--- config.mk ---
export PLATFORM = asap7
export DESIGN_NAME = arb_fifo_flat
export DESIGN_NICKNAME = d
export VERILOG_FILES = /design/src/rtl/arb_pkg.sv /design/src/rtl/arb_fifo_if.sv /design/src/rtl/arb_fifo_mem.sv /design/src/rtl/arb_fifo.sv /design/src/flat_wrapper.sv
export SDC_FILE = /design/constraint.sdc
export NUM_CORES = 1
export LEC_CHECK = 0
export BUFFER_PORTS_ARGS = -buffer_cell BUFx2_ASAP7_75t_R
export CAP_MARGIN = 25
export CORE_ASPECT_RATIO = 0.5
export CORE_MARGIN = 1
export CORE_UTILIZATION = 51
export CORNER = BC
export DETAILED_ROUTE_END_ITERATION = 6
export PLACE_DENSITY = 0.72
export RECOVER_POWER = 50
export SYNTH_ARGS = -nofsm -noshare
export SYNTH_HDL_FRONTEND = slang
export SYNTH_SLANG_ARGS = --single-unit
--- constraint.sdc ---
# times in ps, capacitances in fF
create_clock -name clk -period 280 [get_ports clk]
set_input_delay 42 -clock clk [delete_from_list [all_inputs] [get_ports clk]]
set_output_delay 42 -clock clk [all_outputs]
set_load 5 [all_outputs]
--- src/rtl/arb_pkg.sv ---
// arb_pkg: shared types for the arbiter-to-engine FIFO path.
// Optional statistics outputs are enabled with ARB_FIFO_STATS_EN.
package arb_pkg;

    localparam int unsigned DW    = 32;
    localparam int unsigned DEPTH = 16;
    localparam int unsigned SKID  = 2;

    // Bits carried alongside the data word: src(1) + proc_val(8) + mode(2).
    localparam int unsigned SIDEBAND_W = 11;

    typedef logic [1:0] mode_t;
    localparam mode_t MODE_IDLE = 2'b00;

    typedef logic src_t;

    typedef struct packed {
        src_t          src;
        logic [7:0]    proc_val;
        mode_t         mode;
        logic [DW-1:0] data;
    } arb_entry_t;

endpackage

--- src/rtl/arb_fifo_if.sv ---
// arb_fifo_if: push side from the arbiter plus pop side to the processing engine.
// ARB_FIFO_STATS_EN adds the drop_cnt / high_water observation signals.
interface arb_fifo_if #(
    parameter int unsigned DW = 32,
    parameter int unsigned LW = 5
);
    import arb_pkg::*;

    logic [DW-1:0] slvx_data;
    logic          slvx_data_valid;
    mode_t         slvx_mode;
    logic [7:0]    slvx_proc_val;
    src_t          data_source;
    logic          flush;
    logic          fifo_full;
    logic          fifo_empty;
    logic [DW-1:0] out_data;
    mode_t         out_mode;
    logic [7:0]    out_proc_val;
    src_t          out_source;
    logic          out_valid;
    logic          out_ready;
    logic          overflow;
    logic [LW-1:0] level;
`ifdef ARB_FIFO_STATS_EN
    logic [15:0]   drop_cnt;
    logic [LW-1:0] high_water;
`endif

    // FIFO side: accepts beats, presents the head entry.
    modport slave (
        input  slvx_data, slvx_data_valid, slvx_mode, slvx_proc_val, data_source,
        input  flush, out_ready,
        output fifo_full, fifo_empty, out_data, out_mode, out_proc_val, out_source,
        output out_valid, overflow, level
`ifdef ARB_FIFO_STATS_EN
        , output drop_cnt, high_water
`endif
    );

    // Arbiter / engine side.
    modport master (
        output slvx_data, slvx_data_valid, slvx_mode, slvx_proc_val, data_source,
        output flush, out_ready,
        input  fifo_full, fifo_empty, out_data, out_mode, out_proc_val, out_source,
        input  out_valid, overflow, level
`ifdef ARB_FIFO_STATS_EN
        , input drop_cnt, high_water
`endif
    );

endinterface

--- src/rtl/arb_fifo_mem.sv ---
// arb_fifo_mem: simple dual-port storage, one synchronous write, asynchronous read, no reset.
module arb_fifo_mem #(
    parameter int unsigned W     = 43,
    parameter int unsigned DEPTH = 16
) (
    input  logic                     clk,
    input  logic                     we_i,
    input  logic [$clog2(DEPTH)-1:0] waddr_i,
    input  logic [W-1:0]             wdata_i,
    input  logic [$clog2(DEPTH)-1:0] raddr_i,
    output logic [W-1:0]             rdata_o
);

    logic [W-1:0] mem_q [DEPTH];

    // Write port.
    always_ff @(posedge clk) begin
        if (we_i) begin
            mem_q[waddr_i] <= wdata_i;
        end
    end

    assign rdata_o = mem_q[raddr_i];

endmodule

--- src/rtl/arb_fifo.sv ---
// arb_fifo: first-word-fall-through FIFO between the two-slave arbiter and the
// processing engine, with skid-margin back-pressure and sticky overflow.
// Define ARB_FIFO_STATS_EN to add drop_cnt and high_water statistics.
module arb_fifo
    import arb_pkg::*;
#(
    parameter int unsigned DW    = 32,
    parameter int unsigned DEPTH = 16,
    parameter int unsigned SKID  = 2
) (
    input logic        clk,
    input logic        rst_n,
    arb_fifo_if.slave  bus
);

    localparam int unsigned AW = $clog2(DEPTH);
    localparam int unsigned LW = AW + 1;
    localparam int unsigned EW = DW + SIDEBAND_W;

    logic [AW-1:0] wr_ptr_q, wr_ptr_d;
    logic [AW-1:0] rd_ptr_q, rd_ptr_d;
    logic [LW-1:0] level_q,  level_d;
    logic          overflow_q, overflow_d;

    logic          hard_full_c;
    logic          pop_c;
    logic          push_ok_c;
    logic          drop_c;
    logic          we_c;
    logic [EW-1:0] wr_entry_c;
    logic [EW-1:0] rd_entry_c;

    // Handshake decode and next-state for pointers, occupancy and overflow; flush wins.
    always_comb begin
        hard_full_c = (level_q == LW'(DEPTH));
        pop_c       = (level_q != '0) && bus.out_ready;
        push_ok_c   = bus.slvx_data_valid && (!hard_full_c || pop_c);
        drop_c      = bus.slvx_data_valid && hard_full_c && !pop_c;

        wr_ptr_d    = wr_ptr_q;
        rd_ptr_d    = rd_ptr_q;
        level_d     = level_q;
        overflow_d  = overflow_q;

        if (bus.flush) begin
            wr_ptr_d   = '0;
            rd_ptr_d   = '0;
            level_d    = '0;
            overflow_d = 1'b0;
        end else begin
            if (push_ok_c) wr_ptr_d = wr_ptr_q + AW'(1);
            if (pop_c)     rd_ptr_d = rd_ptr_q + AW'(1);
            case ({push_ok_c, pop_c})
                2'b10:   level_d = level_q + LW'(1);
                2'b01:   level_d = level_q - LW'(1);
                default: level_d = level_q;
            endcase
            if (drop_c) overflow_d = 1'b1;
        end
    end

    // State registers; reset has the same effect as flush.
    always_ff @(posedge clk) begin
        if (!rst_n) begin
            wr_ptr_q   <= '0;
            rd_ptr_q   <= '0;
            level_q    <= '0;
            overflow_q <= 1'b0;
        end else begin
            wr_ptr_q   <= wr_ptr_d;
            rd_ptr_q   <= rd_ptr_d;
            level_q    <= level_d;
            overflow_q <= overflow_d;
        end
    end

    // Storage write is suppressed when the beat is discarded by flush or reset.
    assign we_c       = push_ok_c && !bus.flush && rst_n;
    assign wr_entry_c = {bus.data_source, bus.slvx_proc_val, bus.slvx_mode, bus.slvx_data};

    arb_fifo_mem #(
        .W     (EW),
        .DEPTH (DEPTH)
    ) u_mem (
        .clk     (clk),
        .we_i    (we_c),
        .waddr_i (wr_ptr_q),
        .wdata_i (wr_entry_c),
        .raddr_i (rd_ptr_q),
        .rdata_o (rd_entry_c)
    );

    assign bus.out_source   = rd_entry_c[EW-1];
    assign bus.out_proc_val = rd_entry_c[EW-2 -: 8];
    assign bus.out_mode     = rd_entry_c[DW+1:DW];
    assign bus.out_data     = rd_entry_c[DW-1:0];

    // Status decoded from the registered occupancy.
    assign bus.fifo_full  = (level_q >= LW'(DEPTH - SKID));
    assign bus.fifo_empty = (level_q == '0);
    assign bus.out_valid  = (level_q != '0);
    assign bus.overflow   = overflow_q;
    assign bus.level      = level_q;

`ifdef ARB_FIFO_STATS_EN
    logic [15:0]   drop_cnt_q,   drop_cnt_d;
    logic [LW-1:0] high_water_q, high_water_d;

    // Saturating drop counter and peak occupancy tracker.
    always_comb begin
        drop_cnt_d   = drop_cnt_q;
        high_water_d = high_water_q;
        if (bus.flush) begin
            drop_cnt_d   = '0;
            high_water_d = '0;
        end else begin
            if (drop_c && (drop_cnt_q != 16'hFFFF)) drop_cnt_d = drop_cnt_q + 16'd1;
            if (level_d > high_water_q) high_water_d = level_d;
        end
    end

    // Statistics registers.
    always_ff @(posedge clk) begin
        if (!rst_n) begin
            drop_cnt_q   <= '0;
            high_water_q <= '0;
        end else begin
            drop_cnt_q   <= drop_cnt_d;
            high_water_q <= high_water_d;
        end
    end

    assign bus.drop_cnt   = drop_cnt_q;
    assign bus.high_water = high_water_q;
`endif

endmodule

--- src/flat_wrapper.sv ---
// flat-port wrapper written by rule: the top's interface ports become plain ports
module arb_fifo_flat import arb_pkg::*;
#(
    parameter int unsigned DW    = 32,
    parameter int unsigned DEPTH = 16,
    parameter int unsigned SKID  = 2
)
  (clk, rst_n, bus_slvx_data, bus_slvx_data_valid, bus_slvx_mode, bus_slvx_proc_val, bus_data_source, bus_flush, bus_out_ready, bus_fifo_full, bus_fifo_empty, bus_out_data, bus_out_mode, bus_out_proc_val, bus_out_source, bus_out_valid, bus_overflow, bus_level);
  arb_fifo_if #(.DW(DW), .LW(($clog2((16)) + 1))) bus_i ();
  input logic clk;
  input logic rst_n;
  input wire logic [$bits(bus_i.slvx_data)-1:0] bus_slvx_data;
  input wire logic [$bits(bus_i.slvx_data_valid)-1:0] bus_slvx_data_valid;
  input wire logic [$bits(bus_i.slvx_mode)-1:0] bus_slvx_mode;
  input wire logic [$bits(bus_i.slvx_proc_val)-1:0] bus_slvx_proc_val;
  input wire logic [$bits(bus_i.data_source)-1:0] bus_data_source;
  input wire logic [$bits(bus_i.flush)-1:0] bus_flush;
  input wire logic [$bits(bus_i.out_ready)-1:0] bus_out_ready;
  output wire logic [$bits(bus_i.fifo_full)-1:0] bus_fifo_full;
  output wire logic [$bits(bus_i.fifo_empty)-1:0] bus_fifo_empty;
  output wire logic [$bits(bus_i.out_data)-1:0] bus_out_data;
  output wire logic [$bits(bus_i.out_mode)-1:0] bus_out_mode;
  output wire logic [$bits(bus_i.out_proc_val)-1:0] bus_out_proc_val;
  output wire logic [$bits(bus_i.out_source)-1:0] bus_out_source;
  output wire logic [$bits(bus_i.out_valid)-1:0] bus_out_valid;
  output wire logic [$bits(bus_i.overflow)-1:0] bus_overflow;
  output wire logic [$bits(bus_i.level)-1:0] bus_level;
  assign bus_i.slvx_data = bus_slvx_data;
  assign bus_i.slvx_data_valid = bus_slvx_data_valid;
  assign bus_i.slvx_mode = bus_slvx_mode;
  assign bus_i.slvx_proc_val = bus_slvx_proc_val;
  assign bus_i.data_source = bus_data_source;
  assign bus_i.flush = bus_flush;
  assign bus_i.out_ready = bus_out_ready;
  assign bus_fifo_full = bus_i.fifo_full;
  assign bus_fifo_empty = bus_i.fifo_empty;
  assign bus_out_data = bus_i.out_data;
  assign bus_out_mode = bus_i.out_mode;
  assign bus_out_proc_val = bus_i.out_proc_val;
  assign bus_out_source = bus_i.out_source;
  assign bus_out_valid = bus_i.out_valid;
  assign bus_overflow = bus_i.overflow;
  assign bus_level = bus_i.level;
  arb_fifo #(.DW(DW), .DEPTH(DEPTH), .SKID(SKID)) u_core (.clk(clk), .rst_n(rst_n), .bus(bus_i));
endmodule
=== Word-level counts from Yosys, hierarchy flattened ===
Memory sizes are Yosys's and may differ from the RTL's. A register that Yosys moved wholly into a read port is not among the register bits.
Index checks and enable logic that the tools add are counted.
W data, S select, Z words.

* $add $sub $neg: 4
* Magnitude comparators: 1
* Eq/ne operators: 3
* Mux-type cells: 5
* Bitwise gates (word level): 1
* Reductions and logical operators: 14

{| class="wikitable"
|+ Operators by type and width
! operator !! number
|-
| $pmux W5 S2 || 1
|-
| $add A4 B1 Y4 const B || 2
|-
| $mux W4 || 2
|-
| $logic_and A1 B1 Y1 || 6
|-
| $add A5 B1 Y5 const B || 1
|-
| $eq A5 B5 Y1 const B || 1
|-
| $ge A5 B4 Y1 const B || 1
|-
| $logic_not A5 Y1 || 1
|-
| $reduce_bool A5 Y1 || 1
|-
| $sub A5 B1 Y5 const B || 1
|-
| $logic_not A1 Y1 || 3
|-
| $eq A2 B1 Y1 const B || 1
|-
| $eq A2 B2 Y1 const B || 1
|-
| $mux W1 || 2
|-
| $reduce_bool A2 Y1 || 1
|-
| $reduce_or A2 Y1 || 1
|-
| $logic_or A1 B1 Y1 || 1
|-
| $not A1 Y1 || 1
|}

* Register bits: 14
* Memory bits (writable): 688
* Input bits: 48
* Output and inout bits: 52
* Memories kept: 1

{| class="wikitable"
|+ Memories
! name !! words !! width !! read ports !! clocked after memory_dff !! wr ports !! RTL line !! text
|-
| u_core.u_mem.mem_q || 16 || 43 || 1 || 1 || 1 || arb_fifo_mem.sv:14 || <nowiki>logic [W-1:0] mem_q [DEPTH];</nowiki>
|}

=== Depth between registers and ports, before layout ===
Gate-level depths: netlist (run 1).

* Word-level depth: 8
* Mapped depth: 12

=== Hierarchy ===
A second synthesis (run 1) with hierarchy kept.

* Cell total of the unflattened synthesis: 3674
* Area, all modules: 470.147 um2

{| class="wikitable"
|+ By module, submodules not included
! module !! instances !! cells each !! area an instance (um2) !! seq. area each (um2)
|-
| arb_fifo_mem || 1 || 3583 || 458.701 || 200.621
|-
| arb_fifo || 1 || 91 || 11.445 || 4.082
|}

=== Least setup slack after synthesis (run 1) ===
No wires, ideal clock.

* Path kind: register to register
* Start point: register u_core.level_q[2], in the netlist u_core.bus.level[2]
* End point: register u_core.level_q[3], in the netlist u_core.bus.level[3]
* Library setup time: 15.0 ps
* Data arrival time: 288.4 ps
* Data required time: 265.0 ps
* Setup slack: -23.4 ps
* Cell stages (with the launch flop): 12
* Clock period less this slack: 303.4 ps
* Cells stage by stage: DFFHQNx1 AND5x2 OR2x2 NOR2x1 FAx1 INVx1 FAx1 INVx1 OR4x1 OA211x2 XNOR2x2 AND2x2

* Longest elaborated chain between the ends: 6
* Elaborated cells between the ends (all ways): 12

{| class="wikitable"
|+ RTL lines
! item !! RTL line !! text
|-
| start: declaration || arb_fifo.sv:22 || <nowiki>logic [LW-1:0] level_q, level_d;</nowiki>
|-
| start signal: assignment || arb_fifo.sv:72 || <nowiki>level_q <= level_d;</nowiki>
|-
| $eq A5 B5 Y1 or $reduce_bool A5 Y1 (tied branches) || arb_fifo.sv:35, arb_fifo.sv:36 ||
|-
| $logic_not A1 Y1 or $logic_and A1 B1 Y1 (tied branches) || arb_fifo.sv:37, arb_fifo.sv:36 ||
|-
| $logic_or A1 B1 Y1 || arb_fifo.sv:37 || <nowiki>push_ok_c = bus.slvx_data_valid && (!hard_full_c || pop_c);</nowiki>
|-
| $logic_and A1 B1 Y1 || arb_fifo.sv:37 ||
|-
| $eq A2 B1 Y1 or $eq A2 B2 Y1 (tied branches) || arb_fifo.sv:53 || <nowiki>case ({push_ok_c, pop_c})</nowiki>
|-
| $pmux W5 S2 or $reduce_bool A2 Y1 (tied branches) || -- ||
|}

Several ways; a longest one is shown, not always the timed one.
A chain may end at the register's enable or synchronous reset.

==> results.md, run 1 <==
- Top post-synthesis cells by area: DFFHQNx1 (43%), NAND2x1 (12%), AO21x1 (8.7%), OA21x2 (8.2%), OA211x2 (7.4%)
- Status: finished with violations
- Final Core Density: 54.2%
- Synth cell types: 34
- Clk Latency, worst-skew pair: between 60 and 70 ps
- Die Width: around 45 µm
- Fmax: ~2.9 GHz
- Post-route setup slack: -64.5 ps
- Fin. max-slew vios: 0
- Synth top cells by count: DFFHQNx1 (706), NAND2x1 (657), AO21x1 (477)
- GRT Total Usage: about 11%
- IO Count: 100
- Hold WS: 4.84 ps
- Syn Nets: just under 4000
- Final setup violation count: 170
- Pre-CTS WS: 2.89 ps
- Pwr Density: between 15000 and 20000 mW/mm²
- Yosys Warn Count: 1
- #FFs+latches synth: about 710
- M4 wire len: about 1.0 mm
- Cell count after synthesis: approximately 3800
- Clock network fraction of design power: 37.8%
- # DRC: 0
- Logic pwr share: between 10% and 20%
- CP Data Required Time: roughly 240 ps
- Worst hold path class: in -> reg
- Final #Nets: just under 4000
- Worst slew margin: 47.9%
- Die Span Y: about 24 µm
- H-tree depth: 2
- Crit path launch type: flip-flop
- Clock Tree Buf Depth: 3
- Worst-Margin Slew: ~170 ps
- Top FF cell, synth: DFFHQNx1
- Largest stage delay on the critical path: ~63 ps
- Dpl hpwl: 5.68 mm
- Worst path arrival time: 303 ps
- Sw frac: around a quarter
- Site Rows: 80
- Initial core utilization: about half
- Skew final: 6.62 ps
- Crit. End Element: output port
- Worst-path maximum fanout: between 50 and 60
- Mean post-synth cell area: between 0.1 and 0.15 µm²
- Area of the core: approximately 940 µm²
- # diodes: 0
- Fraction of registers with async set or reset after synthesis: 0%
- Chain of cells forming the critical path: BUFx12f -> BUFx16f -> OA211x2 -> OR3x1 -> AND3x1 -> AO21x1 -> BUFx3
- Final hold vios: 0
- CTS root buf: BUFx16f
- Worst IR drop on VDD: 0.00812 V
- RSZ-0062 raised after global routing: true
- Flop2flop setup slack: -13 ps
- Clock Sinks: approximately 710
- Max_cap viols: 0
- P_leak: about 370 nW
- Worst hold stages: 2
- M3 wire len: 4.71 mm
- Part of the power in registers: between 40% and 50%
- I/O Buffers: 99
- Mapped Area: a little under 500 µm²
- WL/cell: between 2 and 2.5 µm
- Fraction of layout cells with a size suffix above 1: between 20% and 30%
- Register area share after synthesis: 42.7%
- P_sw: between 2 and 2.5 mW
- Area Overhead vs Synth: 5.39%
- Clock Pin Slew Worst Setup and Hold Paths: ~21 ps
- GP Congestion: 0.550
- CTS tree: built
- Cells on worst reg2reg path: 7
- Post-route setup TNS: -2891 ps
- Final ANT Viol Nets: 0
- TritonCTS Buffers: 34
- Violated checks: setup timing
- Full die area: between 0.001 and 0.0015 mm²
- Min Tclk post-route: ~340 ps
- Post-Route WL: roughly 10 mm
- Yosys top cell area share: between 40% and 50%
- Wire length on M2: between 4 and 5 mm
- First-pass GRT wire length: 15.1 mm
- Vias in the first global route: around 28000
- Drt pass-1 iters: 4
- Total number of vias: 32400
- Largest net degree at the start of global routing: a little over 60
- Congestion Overflow GR: 0
- DR vias/cell: between 8 and 9
- Top cell type by total area after synthesis: DFFHQNx1
- Initial DRC Count: just under 800
- Internal: 6.57 mW
- Most numerous cell in the Yosys netlist: DFFHQNx1
- Crit-path slowest cell: DFFHQNx3
- Crit Path Class: reg -> out
- Final period utilization: 123%
## worst max-delay path: cells and delay by family (launching register included)
kind / cells / cell delay [ps]
compound gates: 2 / 53
flops: 1 / 63
simple gates: 2 / 34
buf+inv: 3 / 59
## metrics by stage
stage          cells  total power [mW]  instance area (µm²)
2_1_floorplan   3826              5.24                  482
3_3_place_gp    3906              5.43                  483
3_5_place_dp    3906              5.44                  483
4_1_cts         4003              8.63                  508
5_1_grt         4021              8.77                  508
6_report        4021              8.61                  508
## layer usage
| layer | up-vias | GRT usage (%) | part of all wire (%) |
|---|---|---|---|
| M2 | 17900 | 27.2 | 41 |
| M7 | - | 0 | 0 |
| M5 | 2 | 1.63 | 2.3 |
| M6 | 0 | 0 | 0 |
| M4 | 174 | 1.44 | 10 |
| M1 | 12500 | - | - |
| M3 | 1825 | 21.8 | 47 |
## cell type report
cell class | count | area, µm²
fill | 4653 | 430
multi-input combinational | 2450 | 232
sequential | 706 | 206
timing repair buffer | 280 | 31.0
clock buffer | 53 | 17.9
inverter | 324 | 14.5
tap | 201 | 5.86
clock inverter | 6 | 0.816
timing repair inverter | 1 | 0.0875
## repair_timing
item	4_1_cts	5_1_grt
pin swaps	12	13
hold buffers	29	0
hold endpoints to repair	256	0
cloned	4	11
gates resized for setup	88	42
setup buffers	5	7
endpoints found under the setup margin	43	43
## final timing paths
| path | end | startpoint |
|---|---|---|
| worst min register to register | flip-flop | u_core.rd_ptr_q[0]$_SDFFE_PP0P_ |
| worst min-delay path | u_core.u_mem.mem_q[4][30]$_DFFE_PP_ | bus_slvx_data[30] |
| worst max-delay path | bus_out_data[0] | flip-flop |
| worst max register to register | u_core.u_mem.mem_q[11][6]$_DFFE_PP_ | u_core.bus.level[2]$_SDFFE_PP0P_ |
## power groups by stage
stage | sequential [mW] | clock [mW] | combinational [mW]
after floorplan | 4.28 | 0 | 0.959
after global placement | 4.29 | 0 | 1.14
after detailed placement | 4.29 | 0 | 1.15
after CTS | 4.16 | 3.27 | 1.21
after global routing | 4.16 | 3.37 | 1.25
final | 4.15 | 3.26 | 1.20
## sequential cells by signal, summed over array words and instances (netlist names), named ones only
signal               flops
u_core.bus.overflow      1
u_core.wr_ptr_q          4
u_core.u_mem.mem_q     688
u_core.bus.level         5
u_core.rd_ptr_q          4
## cells in the final DEF, fill, tap and decap left out, types with 81 or more instances in the layout
master | synthesis | layout
DFFHQNx1 | 706 | 702
NAND2x1 | 657 | 657
OA21x2 | 388 | 388
NOR2x1 | 347 | 347
BUFx3 | 39 | 81
BUFx2 | 247 | 124
OA211x2 | 305 | 305
AO21x1 | 477 | 477
OR3x1 | 92 | 92
INVx1 | 322 | 320
## logic make-up (layout without fill, tap and decap cells)
kind of cell	after synthesis	after routing	share of synthesized area, %
AO/OA/AOI/OAI	1213	1213	25.3
XOR/XNOR	5	5	0.166
adder cells (fa/ha/maj)	2	2	0.0847
buffers and inverters	670	664	9.23
flip-flops	706	706	42.7
AND/OR/NAND/NOR	1230	1230	22.5
Note: power is estimated with default switching activity, not from simulation.
==> run 2: changes to the inputs <==
SYNTH_HIERARCHICAL = 1   (was default)
SYNTH_MINIMUM_KEEP_SIZE = 0   (was default)
==> run 2 against run 1 <==
  * The flow still finishes with violations (setup timing)
  * Final area down 0.65%
  * Largest cell class unchanged
  * Synthesized cell count down 4.0%
  * Synthesized area decreased by 2.5%
  * Non-clock buffer count up 52
  * Utilization rose by 1.0 points
  * Largest power group unchanged
==> results.md, run 2 <==
- Status: finished with violations
- Violated checks: setup timing
- Cells on worst reg2reg path: 8 (+1)
- Vias in the first global route: 27700 (-2.8%)
- Largest family of logic cells by synthesized area: compound AO/OA/AOI/OAI gates
- P_sw: 2.02 mW (-0.67%)
- GR Util M2: 27.4% (+0.22 points)
- DR vias/cell: 7.92 (-1.6%)
- Fraction of registers with async set or reset after synthesis: 0% (unchanged)
- Worst hold stages: 2 (unchanged)
- Final ANT Viol Nets: 0 (unchanged)
- Pre-CTS WS: 9.63 ps (+6.74 ps)
- Worst path arrival time: 294 ps (-8 ps)
- Top post-synthesis cells by area: DFFHQNx1 (44%), NOR2x1 (11%), AO21x1 (11%), OA211x2 (8.6%), NAND2x1 (8.2%)
- RSZ-0062 raised after global routing: true
- Total number of vias: 31200 (-3.7%)
- # diodes: 0 (unchanged)
- Fraction of layout cells with a size suffix above 1: 26.5% (-2.7 points)
- M4 Usage GRT: 1.59% (+0.15 points)
- First-pass GRT wire length: 14.6 mm (-3.4%)
- Fraction of the mapped netlist area in simple logic gates: 22.1% (-0.40 points)
- Post-route setup slack: -56.4 ps (+8.15 ps)
- Mean post-synth cell area: 0.128 µm² (+1.5%)
- Compound-Gate Fraction of Synth Area: 24.5% (-0.76 points)
- Hold Path Sink: u_core/u_mem/mem_q[1][7]$_DFFE_PP_
- XOR/XNOR Fraction of Synth Area: 0.143% (-0.024 points)
- Crit path launch type: flip-flop
- Most numerous cell in the Yosys netlist: DFFHQNx1
- Register area share after synthesis: 43.5% (+0.84 points)
- Worst hold path class: in -> reg
- Yosys Warn Count: 34 (+33)
- Final setup violation count: 96 (-44%)
- Final hold vios: 0 (unchanged)
- Most common cell after layout, fill and taps aside: DFFHQNx1
- Fin. max-slew vios: 0 (unchanged)
- I/O Buffers: 99 (unchanged)
- Mapped Area: 470 µm² (-2.5%)
- R2r startpoint: u_core/bus.level[2]$_SDFFE_PP0P_
- Drt pass-1 iters: 5 (+1)
- Syn Nets: 3724 (-3.9%)
- CTS tree: built
- Initial core utilization: 51.4% (about the same)
- Worst IR drop on VDD: 0.00802 V (-1.1%)
- M3 Use GR: 20.5% (-1.2 points)
- Fmax: 2.97 GHz (+2.4%)
- GP Congestion: 0.565 (+2.8%)
- FF-to-FF End: u_core/u_mem/mem_q[13][15]$_DFFE_PP_
- IO Count: 100 (unchanged)
- # DRC: 0 (unchanged)
- Synth top cells by count: DFFHQNx1 (702), NOR2x1 (605), AO21x1 (604)
- Sw frac: 22.9% (-0.74 points)
- Pwr Density: 17500 mW/mm² (+3.2%)
- Synth cell types: 32 (-5.9%)
- Most Crowded Layer GR: M2
- Post-Route WL: 9.68 mm (-3.5%)
- Dpl hpwl: 5.85 mm (+3.0%)
- Full die area: 0.00105 mm² (-2.3%)
- Internal: 6.81 mW (+3.5%)
- GRT Total Usage: 10.5% (-0.21 points)
- CTS root buf: BUFx16f
- Final #Nets: 3761 (-2.2%)
- Top cell type by total area after synthesis: DFFHQNx1
- #FFs+latches synth: 702 (-0.57%)
- Yosys top cell area share: 43.5% (+0.84 points)
- Clock Sinks: 702 (-0.57%)
- Top FF cell, synth: DFFHQNx1
- WL/cell: 2.46 µm (-1.4%)
- Hold wc startpoint: bus_slvx_data[7]
- Cell count after synthesis: 3674 (-4.0%)
- Max reg flops: 688 (unchanged)
- Worst-path maximum fanout: 52 (unchanged)
- Initial DRC Count: 1000 (+26%)
- Site Rows: 79 (-1.3%)
- Clock Pin Slew Worst Setup and Hold Paths: 20 ps (about the same)
- Crit. End Element: output port
- Flop2flop setup slack: -10 ps (+3 ps)
- P_leak: 362 nW (-3.5%)
- Clock Tree Buf Depth: 3 (unchanged)
- Skew final: 7.70 ps (+1.08 ps)
- Total power: 8.83 mW (+2.5%)
- Area share of fa/ha/maj cells after synthesis: 0.0868% (+0.0022 points)
- Worst-Margin Slew: 158 ps (-8.69 ps)
- Clk Latency, worst-skew pair: 67 ps (about the same)
- Clock network fraction of design power: 39.2% (+1.4 points)
- CP Data Required Time: 238 ps (about the same)
- Area of the core: 915 µm² (-2.5%)
- Area Overhead vs Synth: 7.38%
- Part of the power in registers: 46.8% (-1.4 points)
- Logic pwr share: 14.0% (about the same)
- H-tree depth: 2 (unchanged)
- Final period utilization: 120% (-2.9 points)
- Max_cap viols: 0 (unchanged)
- Most frequent cells in the layout: DFFHQNx1 (702), NOR2x1 (605), AO21x1 (604)
- Min Tclk post-route: 336 ps (-8.15 ps)
- Die Span Y: 23.5 µm (-1.1%)
- Worst slew margin: 50.6% (+2.7 points)
- Die Width: 44.9 µm (-1.2%)
- Congestion Overflow GR: 0 (unchanged)
- Layout fillers: 4421 (-5.0%)
- TritonCTS Buffers: 34 (unchanged)
- Largest reg by FF count: u_core/u_mem/mem_q
- Largest net degree at the start of global routing: 53 (-13%)
- Crit Path Class: reg -> out
run 2: cell types whose count changed after synthesis, moves of 43 or more:
cell,change
OA21x2,-300
OA33x2,+86
BUFx2,-86
BUFx3,+98
INVx1,+43
NOR2x1,+258
NAND2x1,-216
AO21x1,+127
OR3x1,-88
OR2x2,-43
run 2: worst max-delay path, stage by stage, from the launching register on:
cell	delay, ps
DFFHQNx1	45
INVx3	13
BUFx6f	16
BUFx12f	15
OA211x2	50
OA33x2	30
AND2x4	16
BUFx6f	13
run 2: what timing repair did:
action | 4_1_cts | 5_1_grt
pin swaps | 13 | 31
hold buffers | 32 | 0
cloned | 6 | 24
setup buffers | 6 | 4
endpoints found under the hold margin | 207 | 0
setup endpoints to repair | 43 | 43
gates resized for setup | 120 | 93
run 2: cells by family (layout without fill, tap and decap cells):
family          after synthesis  after routing
xor+xnor                      4              4
simple gates               1136           1136
compound gates             1129           1129
fa+ha+maj                     2              2
buf+inv                     701            764
flops                       702            702
run 2: worst max-delay path by stage:
stage | startpoint | to | slack [ps] | depth (start not counted)
floorplan | u_core/bus.level[3]$_SDFFE_PP0P_ | u_core/u_mem/mem_q[14][10]$_DFFE_PP_ | 34 | 8
global placement | u_core/rd_ptr_q[0]$_SDFFE_PP0P_ | bus_out_mode[0] | 13 | 7
detailed placement | u_core/rd_ptr_q[0]$_SDFFE_PP0P_ | bus_out_data[31] | 10 | 7
CTS | u_core/rd_ptr_q[1]$_SDFFE_PP0P_ | bus_out_mode[0] | -51 | 8
global route | u_core/rd_ptr_q[0]$_SDFFE_PP0P_ | bus_out_data[13] | -69 | 7
finish | u_core/rd_ptr_q[0]$_SDFFE_PP0P_ | bus_out_data[13] | -56 | 7
run 2: metrics by stage:
stage          utilization (%)  instance area [µm²]  setup TNS, ps  hold slack (ps)  instances
6_report                  55.2                  505          -2058             4.86       3935
5_1_grt                   55.2                  505          -3213             1.99       3935
4_1_cts                   55.0                  503          -1956           0.0611       3908
3_5_place_dp              51.8                  474              0             44.8       3802
3_3_place_gp              51.8                  474              0             44.9       3802
2_1_floorplan                -                  470              0             44.1       3674
run 2: power groups by stage:
stage	sequential [mW]	combinational, mW	clock (mW)
finish	4.13	1.24	3.46
detailed placement	4.27	1.14	0
floorplan	4.26	0.965	0
CTS	4.13	1.22	3.47
global placement	4.27	1.14	0
global route	4.13	1.29	3.57
run 2: final cells by class:
| cell class | count | area [µm²] | area share [%] |
|---|---|---|---|
| Clock inverter | 9 | 1.22 | 0.243 |
| Tap cell | 198 | 5.77 | 1.14 |
| Multi-Input combinational cell | 2271 | 220 | 43.5 |
| Inverter | 370 | 16.3 | 3.24 |
| Timing Repair Buffer | 332 | 37.8 | 7.50 |
| Sequential cell | 702 | 205 | 40.5 |
| Clock buffer | 53 | 19.3 | 3.82 |
run 2: per-layer routing:
| metal | vias to the layer above | part of all wire (%) | wire, µm |
|---|---|---|---|
| M7 | - | 0 | 0 |
| M6 | 0 | 0 | 0 |
| M5 | 2 | 2.3 | 218 |
| M4 | 192 | 9.8 | 950 |
| M3 | 1777 | 46 | 4440 |
| M2 | 17000 | 42 | 4060 |
| M1 | 12200 | - | - |
==> run 3: changes to the inputs <==
CORE_UTILIZATION = 56   (was 51)
CTS_BUF_LIST = BUFx8_ASAP7_75t_R   (was default)
PLACE_DENSITY = 0.78   (was 0.72)
==> run 3 against run 2 <==
  * Maximum frequency hardly changed
  * First-iteration DRC count is 2.8% higher
  * Count of clock-buffer cells in the layout is 46 higher
  * Worst setup slack worse by 0.29 ps
  * Critical path type unchanged
  * Worst hold slack better by 1.6 ps
  * Wire length is 5.4% lower
  * Via count is 1.2% lower
  * Final area is 2.2% lower
  * Die area is 8.4% lower
  * Final cell count is 0.18% higher
  * Sequential cell count stayed put
  * The flow still finishes with violations (setup timing)
  * Clock skew is 2.3 ps lower
  * Critical endpoint is now bus_out_data[8]
==> results.md, run 3 (same netlist as run 2, synthesis figures left out) <==
- Status: finished with violations
- Violated checks: setup timing
- Largest stage delay on the critical path: 44 ps (-6 ps)
- Max reg flops: 688 (unchanged)
- CTS tree: built
- Final setup violation count: 68 (-29%)
- WL/cell: 2.32 µm (-5.6%)
- Final Core Density: 59.6% (+4.4 points)
- Initial core utilization: 56.7% (+5.3 points)
- Clock Tree Buf Depth: 3 (unchanged)
- Congestion Overflow GR: 0 (unchanged)
- Area of the core: 829 µm² (-9.4%)
- Chain of cells forming the critical path: INVx3 -> BUFx6f -> CKINVDCx8 -> BUFx12f -> OA211x2 -> OA33x2 -> AND2x4 -> BUFx2
- CTS root buf: BUFx8
- Part of the power in registers: 49.7% (+2.9 points)
- Drt pass-1 iters: 4 (-1)
- Clock Pin Slew Worst Setup and Hold Paths: 13 ps (-7 ps)
- P_leak: 343 nW (-5.1%)
- I/O Buffers: 99 (unchanged)
- GRT Total Usage: 11.2% (+0.74 points)
- Largest reg by FF count: u_core/u_mem/mem_q
- Fin. max-slew vios: 0 (unchanged)
- GP Congestion: 0.558 (-1.3%)
- Crit path launch type: flip-flop
- Clock network fraction of design power: 35.7% (-3.5 points)
- Logic pwr share: 14.6% (+0.6 points)
- DR vias/cell: 7.81 (-1.4%)
- Largest net degree at the start of global routing: 53 (unchanged)
- First-pass GRT wire length: 14.3 mm (-1.7%)
- Final ANT Viol Nets: 0 (unchanged)
- Crit Path Class: reg -> out
- Sw frac: 23.8% (+0.87 points)
- M3 wire len: 4.22 mm (-5.1%)
- Worst path arrival time: 295 ps (about the same)
- Worst-path maximum fanout: 31 (-40%)
- Crit-path slowest cell: DFFHQNx1
- Final Instance Area: 494 µm² (-2.2%)
- Post-Route WL: 9.15 mm (-5.4%)
- Max_cap viols: 0 (unchanged)
- P_sw: 1.98 mW (-2.1%)
- Initial DRC Count: 1028 (+2.8%)
- CP bufs+invs: 5 (+1)
- Most frequent cells in the layout: DFFHQNx1 (702), NOR2x1 (605), AO21x1 (604)
- Internal: 6.35 mW (-6.7%)
- Final hold vios: 0 (unchanged)
- Post-route setup slack: -56.6 ps (-0.294 ps)
- Min Tclk post-route: 337 ps (+0.294 ps)
- Worst-Margin Slew: 149 ps (-8.69 ps)
- CP Data Required Time: 238 ps (about the same)
- IO Count: 100 (unchanged)
- Fmax: 2.97 GHz (about the same)
- Area after DPL: 471 µm² (-0.66%)
- Worst slew margin: 53.3% (+2.7 points)
- Pre-CTS WS: 14.4 ps (+4.78 ps)
- Most common cell after layout, fill and taps aside: DFFHQNx1
- CP top delay family: compound AO/OA/AOI/OAI gates
- H-tree depth: 3 (+1)
- RSZ-0062 raised after global routing: true
- Wire length on M2: 3.73 mm (-8.1%)
- Fraction of layout cells with a size suffix above 1: 25.9% (-0.60 points)
- Area Overhead vs Synth: 5.01%
- TritonCTS Buffers: 74 (+120%)
- Worst hold path class: in -> reg
- Total power: 8.33 mW (-5.6%)
- Vias in the first global route: 28300 (+2.3%)
- Die Span Y: 22.5 µm (-4.2%)
- Final period utilization: 120% (about the same)
- Die Width: 43.0 µm (-4.4%)
- Dpl hpwl: 5.56 mm (-5.0%)
- # DRC: 0 (unchanged)
- Pwr Density: 16900 mW/mm² (-3.5%)
- Total number of vias: 30800 (-1.2%)
- Crit. End Element: output port
- Worst IR drop on VDD: 0.00590 V (-27%)
- Final #Nets: 3745 (-0.43%)
- Clk Latency, worst-skew pair: 71 ps (+4 ps)
- # diodes: 0 (unchanged)
- Site Rows: 75 (-5.1%)
- Clock Sinks: 702 (unchanged)
- Full die area: 966 µm² (-8.4%)
- Skew final: 5.43 ps (-2.27 ps)
- M4 wire len: 983 µm (+3.5%)
run 3: final cells by class:
class,count,area (µm²)
multi-input cells,2271,219
inverters,370,16.6
well taps,188,5.48
clock buffers,99,17.3
clock inverters,36,1.85
fillers,4103,335
flip-flops and latches,702,205
repair buffers,276,28.8
run 3: per-stage QoR:
stage,TNS (ps),hold WS [ps],instances
floorplan,0,44.1,3674
global placement,0,44.6,3749
detailed placement,0,44.7,3749
CTS,-1999,0.0727,3934
global route,-3057,2.19,3942
finish,-2090,6.45,3942
run 3: metal layers:
metal / global-route usage [%] / part of all wire, % / vias up
M7: 0 / 0 / -
M4: 2.46 / 11 / 221
M1: - / - / 12200
M5: 1.93 / 2.4 / 0
M6: 0 / 0 / 0
M2: 28.5 / 41 / 16700
M3: 22.0 / 46 / 1675
run 3: power groups by stage:
stage	sequential (mW)	combinational (mW)	clock, mW
floorplan	4.26	0.965	0
global placement	4.27	1.13	0
detailed placement	4.27	1.14	0
CTS	4.14	1.19	2.99
global route	4.15	1.26	3.10
finish	4.14	1.22	2.97
run 3: final timing paths:
check                                                           from                                    to  slack [ps]  depth (start not counted)
worst min register to register  u_core/u_mem/mem_q[13][28]$_DFFE_PP_  u_core/u_mem/mem_q[13][28]$_DFFE_PP_          45                          2
worst max-delay path                 u_core/rd_ptr_q[0]$_SDFFE_PP0P_                       bus_out_data[8]         -57                          8
worst min-delay path                               bus_slvx_data[22]  u_core/u_mem/mem_q[12][22]$_DFFE_PP_           6                          2
worst max register to register      u_core/bus.level[3]$_SDFFE_PP0P_  u_core/u_mem/mem_q[15][18]$_DFFE_PP_          -6                          8
run 3: worst register-to-register path: stages (launching register included):
cell and delay (ps):
DFFHQNx1 46, AND4x1 26, AO21x1 24, NOR2x1 15, AND3x1 29, AND3x1 27, BUFx2 44, NOR2x1 52
AO21x1 19
run 3: repair_timing:
action                                 4_1_cts  5_1_grt
pin swaps                                    6       28
gates resized for setup                     86       45
endpoints found under the hold margin      583        0
setup buffers                                2        6
cloned                                       1        2
setup endpoints to repair                   43       43
hold buffers                                47        0
